[src/rtl/dbg_trace_drain.sv]
// Retire-record trace drain: buffers one debug record per retired instruction
// and serializes each one into a tagged stream of 32-bit words over valid/ready.
module dbg_trace_drain #(
    parameter int DEPTH  = 8,
    parameter int DROP_W = 16
) (
    input  logic                       clk,
    input  logic                       reset,
    input  logic                       trace_en,
    input  logic                       in_valid,
    input  logic [31:0]                in_pc,
    input  logic [6:0]                 in_op,
    input  logic [4:0]                 in_rs1,
    input  logic [4:0]                 in_rs2,
    input  logic [4:0]                 in_rd,
    input  logic [31:0]                in_result,
    input  logic                       in_regwrite,
    input  logic                       in_memtoreg,
    input  logic                       in_dmem_we,
    input  logic [31:0]                in_dmem_addr,
    input  logic [31:0]                in_dmem_wd,
    input  logic [31:0]                in_dmem_rd,
    output logic                       out_valid,
    input  logic                       out_ready,
    output logic [31:0]                out_word,
    output logic                       out_last,
    output logic [$clog2(DEPTH):0]     fifo_count,
    output logic [DROP_W-1:0]          drop_count,
    output logic                       overflow
);

    localparam int AW = $clog2(DEPTH);
    localparam int CW = AW + 1;
    localparam logic [6:0] SYNC = 7'h52;

    typedef struct packed {
        logic [31:0] hdr;
        logic [31:0] pc;
        logic [31:0] result;
        logic [31:0] addr;
        logic [31:0] data;
        logic        long_rec;
    } rec_t;

    typedef enum logic {IDLE, SEND} state_t;

    rec_t          mem [DEPTH];
    rec_t          in_rec;
    rec_t          head;
    logic [AW-1:0] wr_ptr;
    logic [AW-1:0] rd_ptr;
    logic [CW-1:0] count;
    logic [CW-1:0] remaining;
    state_t        state, state_nxt;
    logic [2:0]    idx, idx_nxt;
    logic          push_req, push_ok, fire, last_word, pop;

    // The W4 payload is resolved at capture time so only one data word is stored.
    assign in_rec.hdr      = {SYNC, in_op, in_rs1, in_rs2, in_rd,
                              in_regwrite, in_memtoreg, in_dmem_we};
    assign in_rec.pc       = in_pc;
    assign in_rec.result   = in_result;
    assign in_rec.addr     = in_dmem_addr;
    assign in_rec.data     = in_dmem_we ? in_dmem_wd : in_dmem_rd;
    assign in_rec.long_rec = in_dmem_we | in_memtoreg;

    // Space is judged on the registered count, so a same-cycle pop never frees room.
    assign push_req  = in_valid && trace_en;
    assign push_ok   = push_req && (count < CW'(DEPTH));
    assign head      = mem[rd_ptr];
    assign last_word = head.long_rec ? (idx == 3'd4) : (idx == 3'd2);
    assign fire      = out_valid && out_ready;
    assign pop       = fire && last_word;
    assign remaining = count - CW'(1) + CW'(push_ok);

    assign fifo_count = count;

    // NOTE: every always_comb output gets a default first so no latch is inferred.
    always_comb begin
        state_nxt = state;
        idx_nxt   = idx;
        out_valid = 1'b0;
        out_word  = '0;
        out_last  = 1'b0;
        case (state)
            IDLE: begin
                if (count != '0 || push_ok) begin
                    state_nxt = SEND;
                    idx_nxt   = '0;
                end
            end
            SEND: begin
                out_valid = 1'b1;
                out_last  = last_word;
                case (idx)
                    3'd0:    out_word = head.hdr;
                    3'd1:    out_word = head.pc;
                    3'd2:    out_word = head.result;
                    3'd3:    out_word = head.addr;
                    default: out_word = head.data;
                endcase
                if (fire) begin
                    if (last_word) begin
                        idx_nxt = '0;
                        if (remaining == '0)
                            state_nxt = IDLE;
                    end else begin
                        idx_nxt = idx + 3'd1;
                    end
                end
            end
            default: state_nxt = IDLE;
        endcase
    end

    // NOTE: non-blocking assignments for all state so every flop samples pre-edge values.
    always_ff @(posedge clk) begin
        if (reset) begin
            state      <= IDLE;
            idx        <= '0;
            wr_ptr     <= '0;
            rd_ptr     <= '0;
            count      <= '0;
            drop_count <= '0;
            overflow   <= 1'b0;
        end else begin
            state  <= state_nxt;
            idx    <= idx_nxt;
            count  <= count + CW'(push_ok) - CW'(pop);
            if (push_ok)
                wr_ptr <= wr_ptr + AW'(1);
            if (pop)
                rd_ptr <= rd_ptr + AW'(1);
            if (push_req && !push_ok) begin
                overflow <= 1'b1;
                if (drop_count != '1)
                    drop_count <= drop_count + DROP_W'(1);
            end
        end
    end

    // NOTE: record storage is not reset; pointers and count alone define which entries are live.
    always_ff @(posedge clk) begin
        if (push_ok)
            mem[wr_ptr] <= in_rec;
    end

endmodule
[config.mk]
export PLATFORM = asap7
export DESIGN_NAME = dbg_trace_drain
export DESIGN_NICKNAME = d
export VERILOG_FILES = /design/src/rtl/dbg_trace_drain.sv
export SDC_FILE = /design/constraint.sdc
export NUM_CORES = 1
export LEC_CHECK = 0
export BUFFER_PORTS_ARGS = -buffer_cell BUFx2_ASAP7_75t_R
export CORE_ASPECT_RATIO = 0.6
export CORE_UTILIZATION = 65
export CORNER = BC
export CTS_CLUSTER_SIZE = 8
export DETAILED_ROUTE_END_ITERATION = 10
export HOLD_SLACK_MARGIN = 10.0
export MAX_ROUTING_LAYER = M5
export PLACE_DENSITY = 0.85
export SYNTH_ARGS = -nofsm -noshare
export SYNTH_HDL_FRONTEND = slang
export SYNTH_SLANG_ARGS = --single-unit
[constraint.sdc]
# times in ps, capacitances in fF
create_clock -name clk -period 528 [get_ports clk]
set_input_delay 79.2 -clock clk [delete_from_list [all_inputs] [get_ports clk]]
set_output_delay 79.2 -clock clk [all_outputs]
set_load 2 [all_outputs]
==> flow_summary.json, run 1 <==
{
  "run_status": "finished with violations",
  "violations": "slew limit, setup timing",
  "finalHoldViolCount": 0,
  "wl_um": 21100,
  "place_area_um2": 850,
  "grt_overflow": 0,
  "core_um2": 1300,
  "rr_endpoint": "fifo_count[2]",
  "synth.largest_area_cell": "DFFHQNx1",
  "arrival_ps": 501,
  "cts.sinks": 1266,
  "r2r_cells": 13,
  "skew_ps": 14.7,
  "synth.avg_cell_area_um2": 0.124,
  "slew_headroom_pct": -16.2,
  "rsz0062_at_grt": "no",
  "gp_congestion": 0.626,
  "required_ps": 449,
  "p_seq_share_pct": 37.8,
  "drive_gt1_share_pct": 31.2,
  "min_from": "in_rs2[1]",
  "mostFrequentLayoutCells": "DFFHQNx1 (1263), AO21x1 (1127), NAND2x1 (731)",
  "num_rows": 103,
  "ant_nets": 0,
  "hold_path_end": "mem[1][138]",
  "synth.distinct_cells": 32,
  "worst_slack_ps": -52.0,
  "root_buffer": "BUFx16f",
  "hold_class": "in2reg",
  "timing.final.crit_share_pct": 110,
  "num_io_pins": 245,
  "cp_max_fo": 119,
  "final_common_cell": "DFFHQNx1",
  "port_buffers": 244,
  "die_x_um": 48.7,
  "post-route-util_pct": 72.7,
  "syn_to_final_growth_pct": 10.9,
  "powerDensity_nw_per_um2": 13200,
  "clock_latency_ps": 92,
  "tightest_slew_ps": 372,
  "synth_fp_nets": 7072,
  "syn_area_um2": 851,
  "endpoint_kind": "output port",
  "drtPass1Iterations": 5,
  "peakVddDrop_mv": 5.84,
  "min_path_cells": 2,
  "synth_area_leaders": "DFFHQNx1 (43%), AO21x1 (12%), OA211x2 (8.4%), NAND2x1 (7.5%), NOR2x1 (5.4%)",
  "place_ws_ps": 122,
  "cts_tree": "built",
  "max_cap_viol_count": 0,
  "vias_per_cell": 8.64,
  "clkPwrFrac_pct": 50.1,
  "power_switching_w": 0.00258,
  "start_kind": "flop",
  "intPower_w": 0.00990,
  "finalMaxSlewViolations": 56,
  "syn_inst": 6881,
  "stdcell_area_um2": 943,
  "grt_max_degree": 120,
  "whs_ps": 17.7,
  "yosys_warnings": 1,
  "numCtsBuffers": 176,
  "min_period_ps": 580,
  "dieArea_um2": 1460,
  "pwr-share-comb_pct": 12.1,
  "dp_hpwl_um": 12400,
  "ys_seq_area_share_pct": 43.4,
  "grt_pass1_wl_um": 31300,
  "start_util_pct": 65.6,
  "max_freq_ghz": 1.72,
  "clk_path_buf_depth": 3,
  "leakage_nw": 693,
  "nNetsFinal": 7214,
  "die_h_um": 30.0,
  "diodes": 0,
  "yosysTopAreaCellShare_pct": 43.4,
  "first_global_vias": 55600,
  "switching_share_pct": 20.7,
  "drt_first_iter_violations": 1925,
  "p_total_w": 0.0125,
  "finalSetupViolations": 6,
  "drc": 0,
  "wl_per_cell_um": 2.89,
  "rrSetupSlack_ps": 134,
  "ys_ff_latch": 1266,
  "grt_usage_pct": 21.9,
  "crit_type": "reg2out",
  "h-tree-depth": 4,
  "path_clk_slew_ps": 9,
  "via_count": 63200
}
[worst max-delay path by stage]
stage          startpoint             to  slack [ps]  cells after the start
3_5_place_dp         flop    out_word[8]         122                      7
3_3_place_gp         flop    out_word[8]         125                      7
5_1_grt              flop   out_word[26]           3                      7
4_1_cts              flop    out_word[8]          21                      7
6_report             flop   out_word[30]         -52                      6
2_1_floorplan        flop  fifo_count[2]         221                     13
[synth_stat cells, drive strengths merged]
| master | count |
|---|---|
| DFFHQN | 1266 |
| AO21 | 1128 |
| NAND2 | 733 |
| INV | 654 |
| OA211 | 616 |
| BUF | 557 |
| NOR2 | 521 |
| AND2 | 412 |
| OR3 | 296 |
| OA21 | 275 |
| AND3 | 223 |
| OR2 | 112 |
| AO33 | 23 |
| OR4 | 19 |
| OR5 | 15 |
| OAI21 | 7 |
| XNOR2 | 7 |
| AOI21 | 4 |
| AND4 | 3 |
| AO32 | 2 |
| AOI211 | 2 |
| NAND3 | 2 |
| XOR2 | 2 |
| AO211 | 1 |
| FA | 1 |
[power by group through the flow]
stage | registers [W] | logic, W | clock network [W]
finish | 0.00472 | 0.00151 | 0.00625
CTS | 0.00472 | 0.00149 | 0.00624
global route | 0.00474 | 0.00156 | 0.00639
floorplan | 0.00478 | 0.00125 | 0
global placement | 0.00480 | 0.00143 | 0
detailed placement | 0.00481 | 0.00145 | 0
[what timing repair did]
item,in CTS,in global routing
endpoints found under the hold margin,517,0
endpoints found under the setup margin,0,8
setup buffers,0,2
hold buffers,141,0
resized for setup,0,5
[per-stage QoR]
stage | setup TNS (ps) | std cells
after floorplan | 0 | 6881
after global placement | 0 | 6959
after detailed placement | 0 | 6959
after CTS | 0 | 7304
after global routing | 0 | 7307
final | -276 | 7307
[registers in the layout, summed over array words and instances (netlist names), named ones only]
signal / count
mem: 1232
drop_count: 16
fifo_count: 4
idx: 3
rd_ptr: 3
wr_ptr: 3
overflow: 1
state: 1
[cells by family (layout without fill, tap and decap cells)]
group                    Yosys count  count (layout)  synth area share [%]
flip-flops                      1266            1266                  43.4
AND/OR/NAND/NOR                 2336            2336                  24.1
adder cells (fa/ha/maj)            1               1                0.0240
XOR/XNOR                           9               9                 0.170
AO/OA/AOI/OAI                   2058            2058                  24.0
buffers and inverters           1211            1379                  8.27
[routing by layer]
layer	wire length [um]	up-vias	track usage, %	part of all wire, %
M7	0	-	-	0
M6	0	0	-	0
M5	578	0	3.37	2.7
M4	3870	605	6.08	18
M3	9530	5796	31.9	45
M2	7180	33700	41.3	34
M1	-	23100	-	-
[worst max-delay path, stage by stage (launching register included)]
cell and delay (ps):
DFFHQNx3 74, BUFx24 42, OA211x2 74, OR3x1 24
AO33x2 33, OA21x2 20, BUFx2 16
[cell type report]
cell class / count / area [um2]
Multi-Input combinational cell: 4404 / 412
Sequential cell: 1266 / 369
Fill cell: 5853 / 354
Inverter: 654 / 28.7
Tap cell: 258 / 7.52
Clock buffer: 198 / 80.3
Clock inverter: 6 / 1.30
Timing Repair Buffer: 521 / 43.6
(Power assumes the default switching activity.)
==> inputs of run 2 (changes only) <==
--- a/config.mk
+++ b/config.mk
@@ -9,11 +9,12 @@
 export CORE_ASPECT_RATIO = 0.6
 export CORE_UTILIZATION = 65
 export CORNER = BC
+export CTS_BUF_LIST = BUFx8_ASAP7_75t_R
 export CTS_CLUSTER_SIZE = 8
 export DETAILED_ROUTE_END_ITERATION = 10
 export HOLD_SLACK_MARGIN = 10.0
 export MAX_ROUTING_LAYER = M5
-export PLACE_DENSITY = 0.85
+export PLACE_DENSITY_LB_ADDON = 0.2
 export SYNTH_ARGS = -nofsm -noshare
 export SYNTH_HDL_FRONTEND = slang
 export SYNTH_SLANG_ARGS = --single-unit
==> flow_summary.json, run 2 (synthesis gave the netlist of run 1 again) <==
{
  "run_status": "completed",
  "start_util_pct": 65.6,
  "largest_register_ffs": 1232,
  "worst_slack_ps": 4.07,
  "final_common_cell": "DFFHQNx1",
  "endpoint_kind": "output port",
  "slew_headroom_pct": 21.0,
  "drtPass1Iterations": 4,
  "tightest_slew_ps": 253,
  "diodes": 0,
  "grt_max_degree": 95,
  "port_buffers": 244,
  "required_ps": 449,
  "drt_first_iter_violations": 1897,
  "timing.final.crit_share_pct": 99.2,
  "whs_ps": 17.8,
  "core_um2": 1300,
  "stdcell_count": 7228,
  "rsz0062_at_grt": "no",
  "first_global_vias": 53500,
  "arrival_ps": 445,
  "start_kind": "flop",
  "wl_um": 21000,
  "cts.sinks": 1266,
  "drive_gt1_share_pct": 30.0,
  "rrSetupSlack_ps": 154,
  "clk_path_buf_depth": 3,
  "dieArea_um2": 1460,
  "syn_to_final_growth_pct": 4.42,
  "via_count": 62000,
  "skew_ps": 9.23,
  "vias_per_cell": 8.58,
  "clock_latency_ps": 84,
  "drc": 0,
  "cts_resized": 0,
  "cts_tree": "built",
  "grt_usage_pct": 21.7,
  "min_period_ps": 524,
  "root_buffer": "BUFx8",
  "regMostFlops": "mem",
  "num_rows": 103,
  "peakVddDrop_mv": 4.00,
  "place_area_um2": 851,
  "wl_per_cell_um": 2.90,
  "nNetsFinal": 7121,
  "grt_pass1_wl_um": 30700,
  "grt_overflow": 0,
  "max_freq_ghz": 1.91,
  "num_io_pins": 245,
  "path_clk_slew_ps": 10,
  "finalHoldViolCount": 0,
  "finalMaxSlewViolations": 0,
  "mostFrequentLayoutCells": "DFFHQNx1 (1263), AO21x1 (1127), NAND2x1 (731)",
  "ant_nets": 0,
  "crit_type": "reg2out",
  "fin_setup_tns_ps": 0,
  "numCtsBuffers": 176,
  "max_cap_viol_count": 0,
  "stdcell_area_um2": 888,
  "powerDensity_nw_per_um2": 10200,
  "hold_class": "in2reg",
  "die_x_um": 48.7,
  "dp_cells": 6961,
  "h-tree-depth": 4,
  "finalSetupViolations": 0,
  "gp_congestion": 0.629,
  "cp_max_fo": 41,
  "die_h_um": 30.0,
  "place_ws_ps": 107,
  "dp_hpwl_um": 12700,
  "leakage_nw": 633
}
[run 2: changes by cell type in the layout (fill, tap and decap cells not counted), moves of 5 or more]
cell | before | now
BUFx8 | 0 | 183
INVx3 | 2 | 7
BUFx2 | 402 | 287
BUFx24 | 182 | 1
INVx1 | 650 | 679
BUFx6f | 47 | 53
[run 2: where the power goes]
part,switching (W),internal (W)
clock network,0.00130,0.00157
logic,0.000619,0.000859
registers,0.000294,0.00441
total,0.00221,0.00684
[run 2: final cells by class]
class                           count  area [um2]
Tap cell                          258        7.52
Inverter                          654        28.7
Sequential cell                  1266         369
Clock buffer                      183        32.0
Timing Repair Buffer              428        36.7
Clock inverter                     35        1.74
Multi-Input combinational cell   4404         412
Fill cell                        6792         409
[run 2: repair_timing]
item                                   in CTS  in global routing
setup endpoints to repair                   0                  9
setup buffers                               0                  6
hold buffers                               43                  0
endpoints found under the hold margin     135                  0
[run 2: path summary, 6_finish.rpt]
| path | from | to | depth (start not counted) |
|---|---|---|---|
| worst max register to register | flop | fifo_count[2] | 11 |
| worst min-delay path | in_dmem_addr[4] | mem[4][37] | 2 |
| worst max-delay path | flop | out_word[31] | 9 |
| worst min register to register | idx[1] | idx[1] | 1 |
[run 2: critical path, stage by stage (launching register included)]
cell and delay (ps):
DFFHQNx3 60, INVx3 22, BUFx6f 26, BUFx6f 27, OA211x2 55, OR3x1 22, OA211x2 29, OR3x1 22
OA211x2 27, BUFx2 17
[run 2: per-stage QoR]
| step | total power [W] | util [%] |
|---|---|---|
| final | 0.00906 | 68.5 |
| after global placement | 0.00624 | 65.6 |
| after global routing | 0.00924 | 68.5 |
| after CTS | 0.00903 | 68.4 |
| after detailed placement | 0.00625 | 65.6 |
| after floorplan | 0.00603 | - |
[run 2: metal layers]
layer	up-vias	wire length [um]	GRT usage (%)
M7	-	0	-
M6	0	0	-
M5	0	576	3.43
M4	545	3540	5.72
M3	5181	9100	30.4
M2	33300	7760	42.6
M1	22900	-	-
==> inputs of run 3 (changes only) <==
--- a/config.mk
+++ b/config.mk
@@ -7,7 +7,7 @@
 export LEC_CHECK = 0
 export BUFFER_PORTS_ARGS = -buffer_cell BUFx2_ASAP7_75t_R
 export CORE_ASPECT_RATIO = 0.6
-export CORE_UTILIZATION = 65
+export CORE_UTILIZATION = 45
 export CORNER = BC
 export CTS_BUF_LIST = BUFx8_ASAP7_75t_R
 export CTS_CLUSTER_SIZE = 8
==> flow_summary.json, run 3 (synthesis gave the netlist of run 1 again) <==
{
  "run_status": "finished with violations",
  "violations": "slew limit, setup timing",
  "nNetsFinal": 7243,
  "clock_latency_ps": 94,
  "fillCellCount": 9588,
  "finalHoldViolCount": 0,
  "rr_endpoint": "fifo_count[2]",
  "required_ps": 449,
  "min_period_ps": 534,
  "vias_per_cell": 8.41,
  "largest_register_ffs": 1232,
  "dp_cells": 7081,
  "wl_um": 22800,
  "timing.final.crit_share_pct": 101,
  "endpoint_kind": "output port",
  "crit_type": "reg2out",
  "finalMaxSlewViolations": 27,
  "powerDensity_nw_per_um2": 10100,
  "num_rows": 124,
  "stdcell_count": 7448,
  "grt_pass1_wl_um": 32700,
  "regMostFlops": "mem",
  "drive_gt1_share_pct": 31.2,
  "place_ws_ps": 117,
  "h-tree-depth": 4,
  "slew_headroom_pct": -9.81,
  "die_x_um": 58.1,
  "max_freq_ghz": 1.87,
  "start_kind": "flop",
  "fin_setup_tns_ps": -12.5,
  "clk_path_buf_depth": 4,
  "diodes": 0,
  "cts.sinks": 1266,
  "final_common_cell": "DFFHQNx1",
  "worst_slack_ps": -6.50,
  "seq_area_um2": 369,
  "hold_path_end": "mem[2][79]",
  "dp_hpwl_um": 14000,
  "multi_input_area_um2": 412,
  "path_clk_slew_ps": 10,
  "drt_first_iter_violations": 1651,
  "gp_congestion": 0.613,
  "skew_ps": 6.70,
  "die_h_um": 35.7,
  "r2r_cells": 14,
  "port_buffers": 244,
  "root_buffer": "BUFx8",
  "finalSetupViolations": 2,
  "rsz0062_at_grt": "no",
  "numCtsBuffers": 184,
  "min_from": "in_result[14]",
  "arrival_ps": 455,
  "drtPass1Iterations": 4,
  "tightest_slew_ps": 351,
  "min_path_cells": 3,
  "rrSetupSlack_ps": 140,
  "leakage_nw": 640,
  "dieArea_um2": 2070,
  "cp_max_fo": 74,
  "grt_overflow": 0,
  "core_um2": 1880,
  "wl_per_cell_um": 3.07,
  "hold_class": "in2reg",
  "syn_to_final_growth_pct": 5.83,
  "mostFrequentLayoutCells": "DFFHQNx1 (1263), AO21x1 (1127), NAND2x1 (731)",
  "grt_max_degree": 104,
  "start_util_pct": 45.3,
  "first_global_vias": 52700,
  "drc": 0,
  "peakVddDrop_mv": 2.67,
  "whs_ps": 20.7,
  "grt_usage_pct": 16.6,
  "ant_nets": 0,
  "via_count": 62600,
  "cts_tree": "built",
  "num_io_pins": 245,
  "max_cap_viol_count": 0
}
run 3: cell count changes in the layout (fill, tap and decap cells not counted):
cell	before	now
AND3x1	216	215
BUFx3	86	98
INVx5	1	0
INVx3	7	3
AND3x2	0	1
INVx1	679	667
BUFx8	183	187
INVx4	0	4
BUFx2	287	388
run 3: through the flow:
stage / instance area [um2] / util, % / power [W]
final: 900 / 48.0 / 0.00912
after CTS: 899 / 47.9 / 0.00912
after floorplan: 851 / - / 0.00603
after global placement: 855 / 45.5 / 0.00626
after global routing: 900 / 48.0 / 0.00934
after detailed placement: 855 / 45.5 / 0.00627
run 3: layer usage:
| metal | routed length [um] | share of wire, % | track usage (%) |
|---|---|---|---|
| M3 | 9540 | 42 | 22.3 |
| M6 | 0 | 0 | - |
| M2 | 9990 | 44 | 34.4 |
| M4 | 2720 | 12 | 3.91 |
| M7 | 0 | 0 | - |
| M5 | 597 | 2.6 | 2.27 |
run 3: area by class of cell:
type	instances	share of cell area, %
multi-input combinational	4404	45.8
clock buffer	186	3.61
inverter	654	3.19
clock inverter	22	0.130
tap	374	1.21
sequential	1266	41.0
timing repair buffer	542	5.03
run 3: timing repair:
item                       CTS  global route
hold endpoints to repair   619             0
setup buffers                0            16
setup endpoints to repair    0            16
resized for setup            0             2
hold buffers               144             0
run 3: report_power, final:
group | internal, W | total [W] | switching (W)
Sequential | 0.00441 | 0.00470 | 0.000289
Clock | 0.00160 | 0.00291 | 0.00131
Combinational | 0.000872 | 0.00151 | 0.000638
run 3: worst max-delay path, cell delays in order (launching register included):
cell and delay (ps):
DFFHQNx3 60, BUFx3 21, BUFx3 13, BUFx6f 14
BUFx6f 28, OA211x2 57, OR3x1 21, AO33x2 31
OA21x2 19, BUFx2 16
run 3: worst max-delay path by stage:
stage               from       endpoint  slack, ps
global route        flop   out_word[25]        0.1
finish              flop   out_word[27]         -6
CTS                 flop    out_word[2]          9
floorplan           flop  fifo_count[2]        221
detailed placement  flop    out_word[2]        117
global placement    flop    out_word[2]        114
